This design was run with modified .lib files in place of the original ASAP7 PDK's. Gate delays, capacitances and power were changed (see the excerpt below), so these are not the results of the original ASAP7. The PDK's .lef, .gds and wire RC files are unchanged.

===== src/rtl/seq_divider.sv =====
// seq_divider: iterative radix-2 restoring divider, one quotient bit per cycle.
// Valid/ready handshake on both sides, per-operation signed/unsigned mode,
// divide-by-zero detection.
//
// Ports:
//   clk, reset_n            clock, asynchronous active-low reset
//   in_valid / in_ready     operand handshake (in_ready high only in IDLE)
//   dividend, divisor       WIDTH-bit operands, sampled on accept
//   signed_mode             1 = two's complement operands, sampled on accept
//   out_valid / out_ready   result handshake (result held while out_valid)
//   quotient, remainder     registered result
//   div_by_zero             registered flag, result came from a zero divisor
module seq_divider #(
  parameter int unsigned WIDTH = 8,
  parameter int unsigned CNT_W = $clog2(WIDTH + 1)
) (
  input  logic             clk,
  input  logic             reset_n,
  input  logic             in_valid,
  output logic             in_ready,
  input  logic [WIDTH-1:0] dividend,
  input  logic [WIDTH-1:0] divisor,
  input  logic             signed_mode,
  output logic             out_valid,
  input  logic             out_ready,
  output logic [WIDTH-1:0] quotient,
  output logic [WIDTH-1:0] remainder,
  output logic             div_by_zero
);

  typedef enum logic [2:0] {
    S_IDLE,
    S_CALC,
    S_FIX,
    S_ZERO,
    S_DONE
  } state_t;

  state_t           state, state_n;
  logic [CNT_W-1:0] count, count_n;
  // acc shifts the dividend out at the top and the quotient in at the bottom.
  logic [WIDTH-1:0] acc, acc_n;
  logic [WIDTH-1:0] rem, rem_n;
  logic [WIDTH-1:0] dvs, dvs_n;
  logic             q_neg, q_neg_n;
  logic             r_neg, r_neg_n;
  logic [WIDTH-1:0] quotient_n, remainder_n;
  logic             div_by_zero_n;

  logic             dvd_neg, dvs_neg;
  logic [WIDTH-1:0] dvd_mag, dvs_mag;
  logic [WIDTH:0]   shifted, trial;
  logic             accept;

  assign in_ready  = (state == S_IDLE);
  assign out_valid = (state == S_DONE);
  assign accept    = in_valid && (state == S_IDLE);

  // Operand magnitudes; the most negative value wraps to 2^(WIDTH-1) naturally.
  always_comb begin
    dvd_neg = signed_mode & dividend[WIDTH-1];
    dvs_neg = signed_mode & divisor[WIDTH-1];
    dvd_mag = dvd_neg ? WIDTH'(~dividend + WIDTH'(1)) : dividend;
    dvs_mag = dvs_neg ? WIDTH'(~divisor + WIDTH'(1)) : divisor;
  end

  // One restoring step: bring in the next dividend bit and try a subtract.
  always_comb begin
    shifted = {rem, acc[WIDTH-1]};
    trial   = shifted - {1'b0, dvs};
  end

  // Next-state and datapath next values.
  always_comb begin
    state_n       = state;
    count_n       = count;
    acc_n         = acc;
    rem_n         = rem;
    dvs_n         = dvs;
    q_neg_n       = q_neg;
    r_neg_n       = r_neg;
    quotient_n    = quotient;
    remainder_n   = remainder;
    div_by_zero_n = div_by_zero;

    unique case (state)
      S_IDLE: begin
        if (accept) begin
          q_neg_n = dvd_neg ^ dvs_neg;
          r_neg_n = dvd_neg;
          dvs_n   = dvs_mag;
          rem_n   = '0;
          count_n = CNT_W'(WIDTH);
          if (divisor == '0) begin
            // Keep the raw dividend: a zero divisor returns it unchanged.
            acc_n   = dividend;
            state_n = S_ZERO;
          end else begin
            acc_n   = dvd_mag;
            state_n = S_CALC;
          end
        end
      end

      S_CALC: begin
        if (!trial[WIDTH]) begin
          rem_n = trial[WIDTH-1:0];
        end else begin
          rem_n = shifted[WIDTH-1:0];
        end
        acc_n   = {acc[WIDTH-2:0], ~trial[WIDTH]};
        count_n = count - CNT_W'(1);
        if (count == CNT_W'(1)) begin
          state_n = S_FIX;
        end
      end

      S_FIX: begin
        quotient_n    = q_neg ? WIDTH'(~acc + WIDTH'(1)) : acc;
        remainder_n   = r_neg ? WIDTH'(~rem + WIDTH'(1)) : rem;
        div_by_zero_n = 1'b0;
        state_n       = S_DONE;
      end

      S_ZERO: begin
        quotient_n    = '1;
        remainder_n   = acc;
        div_by_zero_n = 1'b1;
        state_n       = S_DONE;
      end

      S_DONE: begin
        if (out_ready) begin
          state_n = S_IDLE;
        end
      end

      default: begin
        state_n = S_IDLE;
      end
    endcase
  end

  // State register.
  always_ff @(posedge clk or negedge reset_n) begin
    if (!reset_n) begin
      state <= S_IDLE;
    end else begin
      state <= state_n;
    end
  end

  // Datapath and result registers.
  always_ff @(posedge clk or negedge reset_n) begin
    if (!reset_n) begin
      count       <= '0;
      acc         <= '0;
      rem         <= '0;
      dvs         <= '0;
      q_neg       <= 1'b0;
      r_neg       <= 1'b0;
      quotient    <= '0;
      remainder   <= '0;
      div_by_zero <= 1'b0;
    end else begin
      count       <= count_n;
      acc         <= acc_n;
      rem         <= rem_n;
      dvs         <= dvs_n;
      q_neg       <= q_neg_n;
      r_neg       <= r_neg_n;
      quotient    <= quotient_n;
      remainder   <= remainder_n;
      div_by_zero <= div_by_zero_n;
    end
  end

endmodule

===== config.mk =====
export PLATFORM = asap7
export DESIGN_NAME = seq_divider
export DESIGN_NICKNAME = d
export VERILOG_FILES = /design/src/rtl/seq_divider.sv
export SDC_FILE = /design/constraint.sdc
export NUM_CORES = 1
export LEC_CHECK = 0
export ABC_AREA = 1
export BC_NLDM_LIB_FILES = /design/modified/asap7sc7p5t_AO_RVT_FF_nldm_211120.lib /design/modified/asap7sc7p5t_INVBUF_RVT_FF_nldm_220122.lib /design/modified/asap7sc7p5t_OA_RVT_FF_nldm_211120.lib /design/modified/asap7sc7p5t_SIMPLE_RVT_FF_nldm_211120.lib /design/modified/asap7sc7p5t_SEQ_RVT_FF_nldm_220123.lib
export BUFFER_PORTS_ARGS = -buffer_cell BUFx4_ASAP7_75t_R
export CORE_MARGIN = 2
export CORE_UTILIZATION = 60
export CORNER = BC
export CTS_CLUSTER_SIZE = 8
export DETAILED_ROUTE_END_ITERATION = 10
export PLACE_DENSITY = 0.81
export SLEW_MARGIN = 20
export SYNTH_ARGS = -nofsm -noshare
export SYNTH_HDL_FRONTEND = slang
export SYNTH_SLANG_ARGS = --single-unit

===== constraint.sdc =====
# times in ps, capacitances in fF
create_clock -name clk -period 310 [get_ports clk]
set_input_delay 31 -clock clk [delete_from_list [all_inputs] [get_ports clk]]
set_output_delay 31 -clock clk [all_outputs]
set_load 1 [all_outputs]

===== asap7_excerpts/config.mk =====
# Some lines of asap7/config.mk
# The design's config.mk overrides what is set with ?=.
export DONT_USE_CELLS          = *x1p*_ASAP7* *xp*_ASAP7*
export DONT_USE_CELLS          += SDF* ICG*
export IO_PLACER_H             ?= M4
export IO_PLACER_V             ?= M5
export PLACE_DENSITY ?= 0.60
export MIN_ROUTING_LAYER       ?= M2
export MIN_CLK_ROUTING_LAYER   ?= M4
export MAX_ROUTING_LAYER       ?= M7

===== asap7_excerpts/tech.lef =====
# Some lines of asap7/lef/asap7_tech_1x_201209.lef
LAYER M1
  TYPE ROUTING ;
  DIRECTION VERTICAL ;
  PITCH 0.036 ;
  WIDTH 0.018 ;
END M1
LAYER M2
  TYPE ROUTING ;
  DIRECTION HORIZONTAL ;
  WIDTH 0.018 ;
  PITCH 0.045 0.036 ;
END M2
LAYER M3
  TYPE ROUTING ;
  DIRECTION VERTICAL ;
  PITCH 0.036 ;
  WIDTH 0.018 ;
END M3
LAYER M4
  TYPE ROUTING ;
  DIRECTION HORIZONTAL ;
  PITCH 0.048 ;
  WIDTH 0.024 ;
END M4
LAYER M5
  TYPE ROUTING ;
  DIRECTION VERTICAL ;
  PITCH 0.048 ;
  WIDTH 0.024 ;
END M5
LAYER M6
  TYPE ROUTING ;
  DIRECTION HORIZONTAL ;
  PITCH 0.064 ;
  WIDTH 0.032 ;
END M6
LAYER M7
  TYPE ROUTING ;
  DIRECTION VERTICAL ;
  PITCH 0.064 ;
  WIDTH 0.032 ;
  TYPE ROUTING ;
  DIRECTION VERTICAL ;
END M7
# Some lines of asap7/lef/asap7sc7p5t_28_R_1x_220121a.lef
SITE asap7sc7p5t
  CLASS CORE ;
  SIZE 0.054 BY 0.270 ;
END asap7sc7p5t

===== asap7_excerpts/setRC.tcl =====
# Some lines of asap7/setRC.tcl
# Resistance in kohm and capacitance in fF, per um of wire. Final timing uses extracted values instead.
set_layer_rc -layer M2 -resistance 4.62311E-02 -capacitance 1.84542E-01
set_layer_rc -layer M3 -resistance 3.63251E-02 -capacitance 1.53955E-01
set_layer_rc -layer M4 -resistance 2.03083E-02 -capacitance 1.89434E-01
set_layer_rc -layer M5 -resistance 1.93005E-02 -capacitance 1.71593E-01
set_layer_rc -layer M6 -resistance 1.18619E-02 -capacitance 1.76146E-01
set_layer_rc -layer M7 -resistance 1.25311E-02 -capacitance 1.47030E-01
set_wire_rc -signal -resistance 3.23151E-02 -capacitance 1.73323E-01
set_wire_rc -clock -resistance 5.13971E-02 -capacitance 1.44549E-01

===== asap7_excerpts/modified/cells.lib =====
/* modified .lib (not the original values) */
/* An excerpt, not the whole library; the values are the modified ones that the flow read. It holds,
   for a selection of cell families, the type with the most instances after synthesis of run 1. It
   also covers part of the worst setup path after synthesis of run 1. Some of that path's arcs have
   their delay table, with only the index points near the path's slews and loads. Of an arc's
   conditions, only those that set its delay on the path are kept. Further tables are examples, with
   their first few index points only. All files have the units and conditions of the first. Other
   cells, attributes and tables are omitted. */
/* /design/modified/asap7sc7p5t_AO_RVT_FF_nldm_211120.lib (modified) */
library (asap7sc7p5t_AO_RVT_FF_nldm_211120) {
  delay_model : table_lookup;
  capacitive_load_unit (1,ff);
  leakage_power_unit : "1pW";
  time_unit : "1ps";
  voltage_unit : "1V";
  nom_voltage : 0.77;
  lu_table_template (delay_template_7x7_x1) {
    variable_1 : input_net_transition;
    variable_2 : total_output_net_capacitance;
  }
  power_lut_template (power_template_7x7_x1) {
    variable_1 : input_transition_time;
    variable_2 : total_output_net_capacitance;
  }
  cell (AOI21x1_ASAP7_75t_R) {
    area : 0.11664;
    leakage_power () {
      value : 71.9054;
    }
    pin (Y) {
      direction : output;
      function : "(!A1 * !B) + (!A2 * !B)";
      timing () {
        related_pin : "A1";
        timing_sense : negative_unate;
        timing_type : combinational;
        cell_rise (delay_template_7x7_x1) {
          index_1 ("10, 20");
          index_2 ("0.72, 1.44, 2.88");
          values ( \
            "6.44826, 8.05512, 11.1164", \
            "7.61692, 9.51144, 12.903" \
          );
        }
      }
      internal_power () {
        related_pin : "B";
        when : "(!A1 * !A2)";
        rise_power (power_template_7x7_x1) {
          index_1 ("5, 10, 20");
          index_2 ("0.36, 0.72, 1.44");
          values ( \
            "0.383264, 0.388907, 0.394771", \
            "0.376814, 0.379945, 0.385467", \
            "0.381823, 0.382943, 0.384953" \
          );
        }
      }
    }
    pin (A1) {
      direction : input;
      capacitance : 0.867853;
    }
    pin (A2) {
      direction : input;
      capacitance : 0.762839;
    }
    pin (B) {
      direction : input;
      capacitance : 0.869134;
    }
  }
}
/* /design/modified/asap7sc7p5t_INVBUF_RVT_FF_nldm_220122.lib (modified) */
library (asap7sc7p5t_INVBUF_RVT_FF_nldm_211120) {
  lu_table_template (delay_template_7x7_x1) {
    variable_1 : input_net_transition;
    variable_2 : total_output_net_capacitance;
  }
  cell (BUFx2_ASAP7_75t_R) {
    area : 0.0729;
    leakage_power () {
      value : 66.1037;
    }
    pin (Y) {
      direction : output;
      function : "A";
      timing () {
        related_pin : "A";
        timing_sense : positive_unate;
        timing_type : combinational;
        cell_rise (delay_template_7x7_x1) {
          index_1 ("5, 10, 20");
          index_2 ("1.44, 2.88");
          values ( \
            "14.2446, 16.8118", \
            "15.9563, 18.5169", \
            "18.9895, 21.5342" \
          );
        }
      }
    }
    pin (A) {
      direction : input;
      capacitance : 0.582812;
    }
  }
  cell (INVx1_ASAP7_75t_R) {
    area : 0.04374;
    leakage_power () {
      value : 28.0499;
    }
    pin (Y) {
      direction : output;
      function : "!A";
      timing () {
        related_pin : "A";
        timing_sense : negative_unate;
        timing_type : combinational;
        cell_fall (delay_template_7x7_x1) {
          index_1 ("20, 40, 80");
          index_2 ("2.88, 5.76, 11.52");
          values ( \
            "14.9333, 22.0992, 35.8128", \
            "19.4421, 28.3399, 42.5432", \
            "24.9818, 37.052, 55.1564" \
          );
        }
      }
    }
    pin (A) {
      direction : input;
      capacitance : 0.574321;
    }
  }
}
/* /design/modified/asap7sc7p5t_OA_RVT_FF_nldm_211120.lib (modified) */
library (asap7sc7p5t_OA_RVT_FF_nldm_211120) {
  lu_table_template (delay_template_7x7_x1) {
    variable_1 : input_net_transition;
    variable_2 : total_output_net_capacitance;
  }
  cell (OAI21x1_ASAP7_75t_R) {
    area : 0.11664;
    leakage_power () {
      value : 62.2707;
    }
    pin (Y) {
      direction : output;
      function : "(!A1 * !A2) + (!B)";
      timing () {
        related_pin : "A1";
        timing_sense : negative_unate;
        timing_type : combinational;
        cell_rise (delay_template_7x7_x1) {
          index_1 ("5, 10, 20");
          index_2 ("0.72, 1.44, 2.88");
          values ( \
            "7.39538, 9.25384, 12.8496", \
            "8.85563, 10.6849, 14.2917", \
            "11.2926, 13.5553, 17.4188" \
          );
        }
      }
    }
    pin (A1) {
      direction : input;
      capacitance : 0.892231;
    }
    pin (A2) {
      direction : input;
      capacitance : 0.776822;
    }
    pin (B) {
      direction : input;
      capacitance : 0.992801;
    }
  }
}
/* /design/modified/asap7sc7p5t_SIMPLE_RVT_FF_nldm_211120.lib (modified) */
library (asap7sc7p5t_SIMPLE_RVT_FF_nldm_250407) {
  lu_table_template (delay_template_7x7) {
    variable_1 : input_net_transition;
    variable_2 : total_output_net_capacitance;
  }
  power_lut_template (power_template_7x7) {
    variable_1 : input_transition_time;
    variable_2 : total_output_net_capacitance;
  }
  cell (AND3x1_ASAP7_75t_R) {
    area : 0.08748;
    cell_leakage_power : 50.941;
    leakage_power () {
      value : 50.941;
    }
    pin (Y) {
      direction : output;
      function : "(A * B * C)";
      timing () {
        related_pin : "A";
        timing_sense : positive_unate;
        timing_type : combinational;
        cell_rise (delay_template_7x7) {
          index_1 ("5, 10, 20");
          index_2 ("0.72, 1.44");
          values ( \
            "18.9206, 21.9957", \
            "20.429, 23.487", \
            "23.419, 26.493" \
          );
        }
      }
    }
    pin (A) {
      direction : input;
      capacitance : 0.581457;
    }
    pin (B) {
      direction : input;
      capacitance : 0.545078;
    }
    pin (C) {
      direction : input;
      capacitance : 0.574421;
    }
  }
  cell (FAx1_ASAP7_75t_R) {
    area : 0.20412;
    cell_leakage_power : 152.702;
    leakage_power () {
      value : 152.702;
    }
    pin (CON) {
      direction : output;
      function : "(!A * !B) + (!A * !CI) + (!B * !CI)";
      timing () {
        related_pin : "CI";
        timing_sense : negative_unate;
        timing_type : combinational;
        when : "(A * !B)";
        cell_fall (delay_template_7x7) {
          index_1 ("5, 10, 20");
          index_2 ("1.44, 2.88");
          values ( \
            "16.4144, 23.3752", \
            "18.1379, 25.1316", \
            "21.6519, 28.6646" \
          );
        }
      }
    }
    pin (SN) {
      direction : output;
      function : "(A * B * !CI) + (A * !B * CI) + (!A * B * CI) + (!A * !B * !CI)";
    }
    pin (A) {
      direction : input;
      capacitance : 2.02285;
    }
    pin (B) {
      direction : input;
      capacitance : 2.21956;
    }
    pin (CI) {
      direction : input;
      capacitance : 1.63478;
    }
  }
  cell (NAND2x1_ASAP7_75t_R) {
    area : 0.08748;
    cell_leakage_power : 54.0369;
    leakage_power () {
      value : 54.0369;
    }
    pin (Y) {
      direction : output;
      function : "(!A) + (!B)";
      timing () {
        related_pin : "A";
        timing_sense : negative_unate;
        timing_type : combinational;
        cell_rise (delay_template_7x7) {
          index_1 ("20, 40, 80");
          index_2 ("0.72, 1.44, 2.88");
          values ( \
            "14.3843, 17.1884, 21.9539", \
            "19.2962, 22.8999, 29.1092", \
            "26.4737, 31.2006, 39.3788" \
          );
        }
      }
    }
    pin (A) {
      direction : input;
      capacitance : 0.852394;
    }
    pin (B) {
      direction : input;
      capacitance : 0.853634;
    }
  }
  cell (NOR2x1_ASAP7_75t_R) {
    area : 0.08748;
    cell_leakage_power : 50.4602;
    leakage_power () {
      value : 50.4602;
    }
    pin (Y) {
      direction : output;
      function : "(!A * !B)";
      timing () {
        related_pin : "B";
        timing_sense : negative_unate;
        timing_type : combinational;
        cell_rise (delay_template_7x7) {
          index_1 ("20, 40");
          index_2 ("1.44, 2.88, 5.76");
          values ( \
            "10.3552, 14.2405, 20.7598", \
            "13.142, 18.2153, 26.1784" \
          );
        }
      }
      internal_power () {
        related_pin : "B";
        rise_power (power_template_7x7) {
          index_1 ("5, 10");
          index_2 ("0.72, 1.44");
          values ( \
            "0.734299, 0.751269", \
            "0.715432, 0.729505" \
          );
        }
      }
    }
    pin (A) {
      direction : input;
      capacitance : 0.936918;
    }
    pin (B) {
      direction : input;
      capacitance : 0.949603;
    }
  }
  cell (OR4x1_ASAP7_75t_R) {
    area : 0.10206;
    cell_leakage_power : 70.3388;
    leakage_power () {
      value : 70.3388;
    }
    pin (Y) {
      direction : output;
      function : "(A) + (B) + (C) + (D)";
      timing () {
        related_pin : "A";
        timing_sense : positive_unate;
        timing_type : combinational;
        cell_rise (delay_template_7x7) {
          index_1 ("5, 10");
          index_2 ("0.72, 1.44");
          values ( \
            "10.1698, 12.2696", \
            "11.6229, 13.7252" \
          );
        }
      }
    }
    pin (A) {
      direction : input;
      capacitance : 0.571529;
    }
    pin (B) {
      direction : input;
      capacitance : 0.533871;
    }
    pin (C) {
      direction : input;
      capacitance : 0.532731;
    }
    pin (D) {
      direction : input;
      capacitance : 0.548485;
    }
  }
  cell (TIEHIx1_ASAP7_75t_R) {
    area : 0.04374;
    cell_leakage_power : 0.527556;
    leakage_power () {
      value : 0.527556;
    }
    pin (H) {
      direction : output;
      function : "1";
    }
  }
  cell (XNOR2x2_ASAP7_75t_R) {
    area : 0.16038;
    pin (Y) {
      direction : output;
      function : "(A * B) + (!A * !B)";
      timing () {
        related_pin : "B";
        timing_sense : negative_unate;
        timing_type : combinational;
        when : "!A";
        cell_fall (delay_template_7x7) {
          index_1 ("10, 20");
          index_2 ("5.76, 11.52, 23.04");
          values ( \
            "22.1681, 27.1933, 36.5351", \
            "23.4745, 28.506, 37.8334" \
          );
        }
      }
    }
    pin (A) {
      direction : input;
      capacitance : 1.02813;
    }
    pin (B) {
      direction : input;
      capacitance : 0.963623;
    }
  }
  cell (XOR2x2_ASAP7_75t_R) {
    area : 0.16038;
    cell_leakage_power : 86.746;
    leakage_power () {
      value : 86.746;
    }
    pin (Y) {
      direction : output;
      function : "(A * !B) + (!A * B)";
    }
    pin (A) {
      direction : input;
      capacitance : 0.946035;
    }
    pin (B) {
      direction : input;
      capacitance : 1.02765;
    }
  }
}
/* /design/modified/asap7sc7p5t_SEQ_RVT_FF_nldm_220123.lib (modified) */
library (asap7sc7p5t_SEQ_RVT_FF_nldm_220123) {
  lu_table_template (delay_template_7x7) {
    variable_1 : input_net_transition;
    variable_2 : total_output_net_capacitance;
  }
  power_lut_template (passive_power_template_7x1) {
    variable_1 : input_transition_time;
  }
  cell (DFFASRHQNx1_ASAP7_75t_R) {
    area : 0.37908;
    leakage_power () {
      value : 219.272;
    }
    pin (QN) {
      direction : output;
      function : "IQN";
      timing () {
        related_pin : "CLK";
        timing_sense : non_unate;
        timing_type : rising_edge;
        cell_rise (delay_template_7x7) {
          index_1 ("5, 10");
          index_2 ("2.88, 5.76");
          values ( \
            "61.1231, 73.8981", \
            "63.1401, 75.9124" \
          );
        }
      }
    }
    pin (CLK) {
      direction : input;
      capacitance : 0.377364;
      internal_power () {
        when : "(!D * !RESETN * !SETN * !QN)";
        rise_power (passive_power_template_7x1) {
          index_1 ("5, 10, 20");
          values ( \
            "0.4014, 0.395592, 0.389966" \
          );
        }
      }
    }
    pin (D) {
      direction : input;
      capacitance : 0.467572;
    }
    pin (RESETN) {
      direction : input;
      capacitance : 0.602182;
    }
    pin (SETN) {
      direction : input;
      capacitance : 0.873345;
    }
    ff (IQN,IQNN) {
      clear : "!SETN";
      clocked_on : "CLK";
      next_state : "!D";
      preset : "!RESETN";
    }
  }
}

(results with the modified .lib)
---- After elaboration in Yosys (flattened, before gate mapping) ----
Index checks and enable logic that the tools add are counted.
storage, ports and cells
  bits in registers ....................... 50
  word-level logic and storage cells ...... 61
  output and inout port bits .............. 19
cells by class
  mux-type cells .......................... 20
  equal/unequal tests ..................... 8
  add/subtract/negate cells ............... 6
  reductions and logical operators ........ 9
  bitwise gates (word level) .............. 8
operators by type and width
  cell                   number
  $mux W8                8
  $pmux W8 S2            4
  $add A8 B1 Y8 const B  4
  $not A8 Y8             4
  $pmux W3 S4            1
  $mux W3                3
  $sub A9 B8 Y9          1
  $logic_not A8 Y1       1
  $pmux W4 S2            1
  $eq A3 B2 Y1 const B   2
  $eq A4 B1 Y1 const B   1
  $mux W4                1
  $ne A2 B1 Y1 const B   2
  $reduce_and A2 Y1      2
  $reduce_bool A2 Y1     2
  $sub A4 B1 Y4 const B  1
  $eq A3 B1 Y1 const B   1
  $eq A3 B3 Y1 const B   1
  $logic_not A3 Y1       1
  $reduce_and A3 Y1      1
  $and A1 B1 Y1          2
  $mux W2                1
  $ne A2 B2 Y1 const B   1
  $pmux W1 S2            1
  4 further kinds        4

---- Longest topological paths before layout ----
Gate-level depths: netlist of run 1.
  word-level depth ........................ 6
  gate-level depth with buffers ........... 10

---- Least setup slack after synthesis of run 1 ----
OpenSTA, ideal clock, no wires.
  path kind ............................... register to register
  start point ............................. register acc[7]
  end point ............................... register rem[1]
  setup time .............................. 19.2 ps
  arrival time ............................ 207.8 ps
  buffers on the path ..................... 0
  period minus slack after synthesis ...... 226.9 ps
  cell stages (with the launch flop) ...... 11
  path slack .............................. 83.1 ps
  cell sequence ........................... DFFASRHQNx1 -> INVx1 -> NOR2x1 -> FAx1 -> NAND2x1 -> AOI21x1 -> AOI21x1 -> XNOR2x2 -> NAND2x1 -> AOI21x1 -> INVx2
on the way
  cells in the longest elaborated chain, start to end .. 3
RTL lines
  element                 line  RTL
  start, declared         42    logic [WIDTH-1:0] acc, acc_n;
  start signal, assigned  167   acc <= acc_n;
  $sub A9 B8 Y9           70    trial = shifted - {1'b0, dvs};
  $mux W8                 106   if (!trial[WIDTH]) begin
  $pmux W8 S2             86    unique case (state)
  end signal, assigned    168   rem <= rem_n;
  end, declared           43    logic [WIDTH-1:0] rem, rem_n;
Every way passes these cells.
A chain may end at the register's enable or synchronous reset.

---- Worst setup path in the final report of run 1 ----
  start point ............................. register acc[7]
  end point ............................... register rem[0]
on the way
  cells in the longest elaborated chain, start to end .. 3
RTL lines
  element        line
  $sub A9 B8 Y9  70
  $mux W8 *      106
  $pmux W8 S2 *  86
Every way passes the cells marked *; elsewhere a longest branch is shown, timed or not.

---- Use of the excerpt's cells after synthesis of run 1 ----
cells by type
  cell                           number  total area (sq um)
  INVx1                          76      3.324
  NOR2x1                         58      5.074
  DFFASRHQNx1                    50      18.954
  AOI21x1                        49      5.715
  XOR2x2                         22      3.528
  NAND2x1                        20      1.750
  XNOR2x2                        15      2.406
  BUFx2                          14      1.021
  OAI21x1                        12      1.400
  AND3x1                         6       0.525
  FAx1                           1       0.204
  OR4x1                          1       0.102
  TIEHIx1                        1       0.044
  types not in the excerpt (18)  90      10.323
  total                          415     54.369

---- Slew, load and delay along the worst setup path after synthesis of run 1 ----
OpenSTA, ideal clock, no wires.
start of the path
  path kind ............................... register to register
  launch clock arrival .................... 0.0 ps
arcs
  cell         timing arc  edges       input slew (ps)  fanout  load (fF)  arc delay (ps)
  DFFASRHQNx1  CLK->QN     rise->rise  0.0              5       3.74       62.9
  INVx1        A->Y        rise->fall  42.6             4       3.61       22.1
  NOR2x1       B->Y        fall->rise  27.8             1       1.63       12.0
  FAx1         CI->CON     rise->fall  15.6             2       1.85       22.1
  NAND2x1      A->Y        fall->rise  40.3             1       0.76       19.6
  AOI21x1      A2->Y       rise->fall  20.3             3       2.50       10.0
  AOI21x1      A1->Y       fall->rise  13.8             2       1.84       9.5
  XNOR2x2      B->Y        rise->fall  13.3             9       7.51       24.1
  NAND2x1      B->Y        fall->rise  16.2             1       0.86       11.3
  AOI21x1      A1->Y       rise->fall  23.9             1       1.11       9.0
  INVx2        A->Y        fall->rise  10.9             1       0.47       5.1
at the end point
  arrival time ............................ 207.8 ps
  data required time ...................... 290.8 ps
  path slack .............................. 83.1 ps

(results with the modified .lib)
==> flow_metrics.tcl, run 1 <==
set metrics [dict create \
    yosys.area.top_type "DFFASRHQNx1" \
    async_flop_share 1.00 \
    hold_path.class "input pin to asynchronous set/reset pin" \
    cts-root-buf "BUFx2" \
    synth_cell_type_count 31 \
    worst_setup_path_end_kind "flip-flop" \
    cts_sinks 50 \
    reg2reg_depth 10 \
    vias_per_cell 6.27 \
    grt_first_pass_wirelength_mm 1.62 \
    route.detailed.drc 0 \
    cts_buffers 5 \
    rows 34 \
    finClkSkew_ps 4.88 \
    synth-warning-count 1 \
    drive_gt1_frac 0.245 \
    drv_cap 0 \
    start_kind "flip-flop" \
    dieWidth_um 13.5 \
    first_global_vias 3317 \
    ioPinCount 40 \
    vias 3579 \
    drt-m2-wl_um 378 \
    syn_area_per_cell_um2 0.131 \
    hpwlAfterDp_um 789 \
    port_buffers 39 \
    grt_overflow 0 \
    clock_latency_ps 45 \
    synth_seq_cells 50 \
    yosysSeqAreaShare 0.349 \
    r2r_slack_ps 62 \
    status "completed" \
    track_usage 0.0669 \
    timing.fmax_ghz 4.03 \
    critPathKind "flip-flop to flip-flop" \
    rsz0062_at_grt "no" \
    drt-wirelength-per-cell_um 1.69 \
    wl_m3_um 470 \
    drtIter0Drc 73 \
    drv_slew 0 \
    period_share 0.800 \
    m4WireLength_um 91 \
    ant_nets 0 \
    multi_input_comb_area_um2 29.4 \
    diodes 0 \
    r2r-start "acc[7]" \
    r2r_end "rem[0]" \
    die-height_um 13.5 \
    final_nets 525 \
    wl_um 963 \
    syn_area_um2 54.4 \
    final_core_util 0.717 \
    cts_buffer_depth 2 \
    vdd_drop_max_v 0.00851 \
    cts_setup_buffers 0 \
    required_ps 338 \
    core-area_um2 86.8 \
    layout.area.seq_um2 19.0 \
    cts_htree_levels 2 \
    finalSetupViolations 0 \
    p_per_area_nw_per_um2 33100 \
    start_util 0.627 \
    fill_cells 474 \
    synth_top_area_frac 0.349 \
    netlist_instances 415 \
    synth_flop_cell "DFFASRHQNx1" \
    final_hold_viol_count 0 \
    worstPathArrival_ps 276 \
    finalCriticalPeriod_ps 248 \
    clk_pin_slew_ps 29 \
    whs_ps 1.66 \
    dieArea_um2 183 \
    routabilityCongestion 0.585 \
    setup_tns_ps 0 \
    worstMarginPinSlew_ps 89.3 \
    grt_max_degree 51 \
    synth.top_cells.by_area "DFFASRHQNx1, AOI21x1, NOR2x1" \
    dr.pass1.iters 4 \
    cts_tree "built" \
    cp_max_fo 9 \
    static-leakage-power_nw 26.1 \
    max_slew_margin 0.721 \
    area_delta_synth_final_pct 14.4 \
]
[repair_timing]
item | CTS | global route
endpoints found under the hold margin | 55 | 2
resized for setup | 0 | 0
setup endpoints to repair | 0 | 0
hold buffers | 6 | 2
[worst max path at each step]
stage                 from      to  slack (ps)  cells after the start
CTS                 acc[7]  rem[5]          63                     10
finish              acc[7]  rem[0]          62                     10
global route        acc[7]  rem[4]          54                     10
floorplan           acc[7]  rem[1]          83                     10
global placement    acc[7]  rem[5]          75                     10
detailed placement  acc[7]  rem[0]          69                     10
[synthesized netlist by cell type (all sizes together) (5+ instances only)]
| library cell | n |
|---|---|
| NOR2 | 60 |
| AOI22 | 19 |
| XNOR2 | 15 |
| BUF | 17 |
| AO221 | 5 |
| AND3 | 6 |
| OA21 | 6 |
| XOR2 | 22 |
| NAND2 | 20 |
| AOI211 | 6 |
| AOI21 | 49 |
| AO21 | 19 |
| DFFASRHQN | 50 |
| OAI21 | 12 |
| INV | 94 |
[sequential cells by signal (all words and copies together), names as in the netlist]
| name | count |
|---|---|
| count | 4 |
| quotient | 8 |
| r_neg | 1 |
| state | 3 |
| acc | 8 |
| rem | 8 |
| q_neg | 1 |
| dvs | 8 |
| remainder | 8 |
| div_by_zero | 1 |
[per-stage QoR]
stage          area (um^2)  total power [mW]  worst slack, ps  cells
2_1_floorplan         56.5              1.83             83.1    464
3_3_place_gp          61.1              1.97             75.4    556
3_5_place_dp          61.1              1.98             69.1    556
4_1_cts               62.1              2.06             63.2    569
5_1_grt               62.2              2.14             53.5    571
6_report              62.2              2.06             62.0    571
[placed cells by master (no fill, tap or decap)]
master,count
AO22x1,1
BUFx2,13
NOR2x1,58
INVx8,1
XOR2x2,22
FAx1,1
AND3x1,6
AND2x4,1
AOI21x1,49
OAI22x1,1
AOI211x1,6
AO221x1,5
OAI21x1,12
INVx3,1
XNOR2x2,15
OR4x1,1
NOR2x2,2
AO21x1,19
AOI22x1,19
NOR3x1,2
AND2x2,3
INVx1,77
NAND3x1,3
NAND2x1,20
BUFx4,39
INVx2,17
TIEHIx1,50
BUFx3,2
OA21x2,6
OR2x2,1
DFFASRHQNx1,50
[kinds of logic (layout without fill, tap and decap cells)]
group	count (synthesis)	after routing	synth area share
AO/OA/AOI/OAI	118	118	0.261
buffers and inverters	111	150	0.110
AND/OR/NAND/NOR	97	97	0.166
flip-flops	50	50	0.349
XOR/XNOR	37	37	0.109
adder cells (fa/ha/maj)	1	1	0.00375
other	1	50	0.000805
[metal layers]
layer	track usage	share of wire	vias to the layer above
M5	0.0123	0.023	0
M4	0.0194	0.094	24
M7	0	0	-
M3	0.135	0.49	179
M6	0	0	0
M2	0.158	0.39	1953
M1	-	-	1423
[cell type report]
cell class / instances / area share
Clock inverter: 2 / 0.00188
Clock buffer: 5 / 0.00586
Inverter: 94 / 0.0717
Sequential cell: 50 / 0.305
Tap cell: 68 / 0.0319
Timing Repair Buffer: 49 / 0.0762
Tie cell: 50 / 0.0352
Multi-Input combinational cell: 253 / 0.473
[where the power goes]
group	total (mW)	internal (mW)	switching, mW
clock	0.0851	0.0232	0.0619
combinational	1.37	0.760	0.615
sequential	0.599	0.478	0.120
[critical path: stages, from the launching register on]
cell,delay [ps]
DFFASRHQNx1,74
INVx1,26
NOR2x1,13
FAx1,24
NAND2x1,20
AOI21x1,11
AOI21x1,10
XNOR2x2,25
NAND2x1,13
AOI21x1,9
INVx2,5
(Power assumes the default switching activity.)
==> run 2, diff against run 1 <==
Settings changed: ABC_AREA 1 to 0, PLACE_DENSITY 0.81 to 0.82.
Clock period 310 ps to 240 ps, I/O delays scaled along.
(results with the modified .lib)
==> run 2 against run 1 <==
Via count rose by 1.4%. Clock power is 36% higher. The flow now finishes with violations (negative setup slack). Die area shrank 5.8%. Combinational power is 6% higher. Wire length is 0.62% higher. Largest cell class unchanged.
==> flow_metrics.tcl, run 2 <==
set metrics [dict create \
    status "complete, but fails checks" \
    violations "negative setup slack" \
    cts_buffers 5 \
    yosysSeqAreaShare 0.380 \
    drt-wirelength-per-cell_um 1.85 \
    syn_area_per_cell_um2 0.140 \
    finalCriticalPeriod_ps 257 \
    die-height_um 13.1 \
    clk_pin_slew_ps 29 \
    worstPathArrival_ps 285 \
    ioPinCount 40 \
    synth_seq_cells 50 \
    dieWidth_um 13.1 \
    vias 3629 \
    power.internal_mw 1.56 \
    critPathKind "flip-flop to flip-flop" \
    post-route-worst-setup-slack_ps -16.5 \
    fill_cells 407 \
    track_usage 0.0668 \
    ant_nets 0 \
    period_share 1.07 \
    synth_adder_area_share 0.0199 \
    max_slew_margin 0.516 \
    syn_area_um2 49.9 \
    start_util 0.621 \
    netlist_instances 356 \
    timing.fmax_ghz 3.90 \
    grt_overflow 0 \
    grt_first_pass_wirelength_mm 1.57 \
    switching_share 0.325 \
    p_per_area_nw_per_um2 39200 \
    cts_tree "built" \
    synth-warning-count 1 \
    vdd_drop_max_v 0.00907 \
    synth-simple-area-share 0.156 \
    synthXorXnorAreaFrac 0.116 \
    synth_comb_area_leader "compound AO/OA/AOI/OAI gates" \
    cp_max_fo 8 \
    async_flop_share 1.00 \
    final_core_util 0.735 \
    finalSetupViolations 9 \
    synth_flop_cell "DFFASRHQNx1" \
    final_hold_viol_count 0 \
    diodes 0 \
    synthMostInstantiatedCell "DFFASRHQNx1" \
    synth_compound_area_frac 0.237 \
    route.detailed.drc 0 \
    required_ps 269 \
    grt_max_degree 51 \
    final_nets 480 \
    first_global_vias 3317 \
    routabilityCongestion 0.573 \
    drv_cap 0 \
    dr.pass1.iters 4 \
    netlist_top_cells_count "DFFASRHQNx1, INVx1, XNOR2x2" \
    core-area_um2 80.4 \
    pwr-share-comb 0.626 \
    rows 33 \
    area_delta_synth_final_pct 18.3 \
    rsz0062_at_grt "yes" \
    synth_top_area_frac 0.380 \
    worst_setup_path_end_kind "flip-flop" \
    hpwlAfterDp_um 757 \
    drive_gt1_frac 0.407 \
    start_kind "flip-flop" \
    pwr-share-clk 0.050 \
    post-place-cells 506 \
    cts-root-buf "BUFx2" \
    cts_htree_levels 2 \
    cts_sinks 50 \
    vias_per_cell 6.91 \
    place_ws_ps -20.7 \
    yosys.area.top_type "DFFASRHQNx1" \
    clock_latency_ps 46 \
    hold_path.class "input pin to flip-flop" \
    port_buffers 39 \
    cts_buffer_depth 2 \
    wl_um 969 \
    finClkSkew_ps 5.52 \
    static-leakage-power_nw 26.7 \
    p_sw_mw 0.753 \
    worstMarginPinSlew_ps 155 \
    synth.top_cells.by_area "DFFASRHQNx1, XNOR2x2, AO21x1" \
    drtIter0Drc 101 \
    final_cell_mix "DFFASRHQNx1, TIEHIx1, INVx1, BUFx4, XNOR2x2" \
    synth_cell_type_count 39 \
    drv_slew 0 \
    fin_cells 525 \
    dieArea_um2 172 \
    seqPwrFrac 0.324 \
]
## run 2: changes by cell type after synthesis, moves of 11 or more
| cell | delta |
|---|---|
| AND2x2 | +13 |
| AOI21x1 | -43 |
| AOI22x1 | -11 |
| INVx1 | -33 |
| INVx2 | -11 |
| NOR2x1 | -52 |
| OA211x2 | +12 |
| OA21x2 | +12 |
| OR3x1 | +16 |
| XNOR2x2 | +13 |
| XOR2x2 | -16 |
## run 2: layer usage
metal,up-vias,wire [um],track usage
M7,-,0,0
M5,0,21,0.0143
M2,2015,348,0.153
M1,1364,-,-
M4,24,95,0.0173
M6,0,0,0
M3,226,503,0.138
## run 2: critical path, stage by stage (launching register included)
cell and delay, ps:
DFFASRHQNx1 62, INVx1 14, AND2x2 22, FAx1 21, MAJx2 30, OA211x2 23
OA31x2 20, XNOR2x1 21, OAI21x1 13, AO32x1 15
## run 2: through the flow
| step | total power, mW | hold slack, ps | area [um^2] | setup TNS (ps) |
|---|---|---|---|---|
| after global routing | 2.40 | 1.03 | 59.0 | -189 |
| after global placement | 2.14 | 35.1 | 57.5 | -102 |
| after floorplan | 1.97 | 1.69 | 52.1 | -293 |
| after detailed placement | 2.16 | 34.7 | 57.5 | -152 |
| final | 2.32 | 4.22 | 59.0 | -126 |
| after CTS | 2.30 | 1.64 | 58.6 | -96.6 |
## run 2: final timing paths
kind,start,slack (ps),cells past startpoint,endpoint
min in group asynchronous,reset_n,18,3,rem[6]
max in group asynchronous,reset_n,178,3,acc[7]
hold reg to reg,quotient[2],45,1,quotient[2]
hold / removal,divisor[4],4,3,dvs[4]
setup reg to reg,dvs[0],-17,9,rem[3]
setup / recovery,dvs[0],-17,9,rem[3]
## run 2: layout make-up
| type | instances | area, um^2 | area share |
|---|---|---|---|
| tie cells | 50 | 2.19 | 0.0370 |
| clock buffers | 5 | 0.365 | 0.00617 |
| multi-input cells | 232 | 26.6 | 0.450 |
| well taps | 66 | 1.92 | 0.0326 |
| flip-flops and latches | 50 | 19.0 | 0.321 |
| inverters | 51 | 2.41 | 0.0407 |
| clock inverters | 3 | 0.190 | 0.00321 |
| repair buffers | 68 | 6.43 | 0.109 |
## run 2: kinds of logic (layout without fill, tap and decap cells)
group,Yosys count,count (layout)
adders and majority gates,7,7
xor gates and xnor gates,36,37
other,1,50
buffers and inverters,74,127
and+or+nand+nor,87,87
DFF,50,50
AOI/OAI and AO/OA,101,101
## run 2: what timing repair did
action / 4_1_cts / 5_1_grt
hold endpoints to repair: 51 / 4
gates resized for setup: 1 / 0
hold buffers: 3 / 3
pin swaps: 7 / 4
cloned: 1 / 0
setup buffers: 1 / 3
endpoints found under the setup margin: 9 / 10
## run 2: power groups by stage
stage	Combinational, mW	Sequential, mW	Clock [mW]
final	1.45	0.750	0.116
after global routing	1.51	0.761	0.126
after global placement	1.38	0.759	0
after floorplan	1.22	0.754	0
after CTS	1.43	0.752	0.117
after detailed placement	1.40	0.765	0
==> run 3, diff against run 2 <==
Settings changed: CORE_UTILIZATION 60 to 40, PLACE_DENSITY 0.82 to 0.59.
Clock period 240 ps to 295 ps, I/O delays scaled along.
(results with the modified .lib)
==> run 3 against run 2 <==
The run now ends clean. Clock skew shrank 3.2 ps. Critical endpoint is now acc[0]. Critical path type unchanged. Non-clock buffer count decreased by 22. Global-route usage down 1.5 points. Final area decreased by 2.6%.
==> flow_metrics.tcl, run 3 (same netlist as run 2, synthesis figures left out) <==
set metrics [dict create \
    cts_sinks 50 \
    critPathKind "flip-flop to flip-flop" \
    static-leakage-power_nw 25.4 \
    drt-wirelength-per-cell_um 1.86 \
    crit_path_max_incr_delay_ps 63 \
    track_usage 0.0516 \
    port_buffers 39 \
    p_per_area_nw_per_um2 31500 \
    ioPinCount 40 \
    crit_chain "INVx1 > AND2x2 > FAx1 > MAJx2 > OA211x2 > OA31x2 > XNOR2x1 > OA211x2 > INVx2" \
    die-height_um 15.2 \
    multi_input_comb_area_um2 26.4 \
    worst_setup_path_end_kind "flip-flop" \
    finalSetupViolations 0 \
    hold_path.class "input pin to flip-flop" \
    grt_first_pass_wirelength_mm 1.58 \
    cts_tree "built" \
    drive_gt1_frac 0.377 \
    drtIter0Drc 125 \
    hpwlAfterDp_um 765 \
    cpMostUsedCell "OA211x2" \
    layout.area.seq_um2 19.0 \
    cts_buffers 5 \
    vdd_drop_max_v 0.00839 \
    clk_pin_slew_ps 21 \
    ant_nets 0 \
    start_util 0.418 \
    worstPathBufferInverterCount 2 \
    status "completed" \
    ctsResizeCount 0 \
    route.detailed.drc 0 \
    cts_htree_levels 2 \
    wl_um 957 \
    first_global_vias 3156 \
    crit_slowest_cell "DFFASRHQNx1" \
    vias_per_cell 6.57 \
    vias 3383 \
    diodes 0 \
    start_kind "flip-flop" \
    setup_tns_ps 0 \
    rows 40 \
    clock_latency_ps 47 \
    final_cell_mix "DFFASRHQNx1, TIEHIx1, BUFx4, INVx1, XNOR2x2" \
    holdCritStartpoint "out_ready" \
    drv_cap 0 \
    dieWidth_um 15.2 \
    core-area_um2 120 \
    period_share 0.925 \
    final_nets 457 \
    routabilityCongestion 0.539 \
    r2r-start "dvs[0]" \
    cp_max_fo 17 \
    worstPathArrival_ps 305 \
    fill_cells 652 \
    finalCriticalPeriod_ps 273 \
    dieArea_um2 230 \
    max_slew_margin 0.608 \
    grt_overflow 0 \
    grt_max_degree 51 \
    final_core_util 0.481 \
    finClkSkew_ps 2.35 \
    startpoint "dvs[0]" \
    timing.fmax_ghz 3.67 \
    drv_slew 0 \
    cp_top_family "compound AO/OA/AOI/OAI gates" \
    area_delta_synth_final_pct 15.2 \
    required_ps 327 \
    cts-root-buf "BUFx4" \
    rsz0062_at_grt "no" \
    dr.pass1.iters 3 \
    cts_buffer_depth 2 \
    worstMarginPinSlew_ps 125 \
    final_hold_viol_count 0 \
]
[run 3: cell types whose count changed in the layout (fill, tap and decap cells not counted)]
cell | previous run | this run
INVx4 | 1 | 0
XNOR2x2 | 29 | 28
BUFx2 | 11 | 2
INVx3 | 1 | 3
INVx2 | 7 | 6
BUFx3 | 23 | 5
BUFx4 | 39 | 44
INVx1 | 44 | 43
[run 3: metrics by stage]
stage	instance area, um^2	hold WS [ps]	instances	worst slack [ps]	total power, mW
after global placement	56.7	41.9	506	27.9	1.71
after detailed placement	56.7	41.2	506	24.2	1.72
final	57.5	2.40	515	22.3	1.81
after floorplan	52.1	7.19	405	18.8	1.60
after global routing	57.5	1.18	515	12.1	1.88
after CTS	57.5	0.148	514	21.8	1.82
[run 3: final cells by class]
cell class / count / area share
clock buffer: 5 / 0.00887
clock inverter: 2 / 0.00253
inverter: 51 / 0.0418
multi-input combinational: 231 / 0.459
sequential: 50 / 0.329
tap: 80 / 0.0405
tie: 50 / 0.0380
timing repair buffer: 46 / 0.0793
[run 3: tightest hold or removal path, cell delays in order]
cell and delay [ps]:
BUFx4 16, OR4x1 15, NAND2x1 7
[run 3: worst paths after layout]
kind	endpoint	slack, ps	cells after the start
worst max-delay path	acc[0]	22	9
worst min-delay path	state[2]	2	3
worst max register to register	acc[0]	22	9
worst min register to register	quotient[4]	44	1
max in group asynchronous	remainder[6]	256	3
min in group asynchronous	count[3]	11	3
[run 3: layer usage]
layer	vias to the layer above	wire length [um]	global-route usage
M7	-	0	0
M3	137	467	0.104
M1	1317	-	-
M2	1907	403	0.119
M6	0	0	0
M4	22	66	0.0169
M5	0	20	0.0115
[run 3: what timing repair did]
action                                 4_1_cts  5_1_grt
endpoints found under the hold margin       50        5
hold buffers                                 1        1
setup buffers                                0        0
[run 3: power by group]
| part | switching [mW] | internal [mW] | total (mW) |
|---|---|---|---|
| clock | 0.0676 | 0.0422 | 0.110 |
| combinational | 0.393 | 0.684 | 1.08 |
| sequential | 0.120 | 0.503 | 0.623 |
| total | 0.580 | 1.23 | 1.81 |
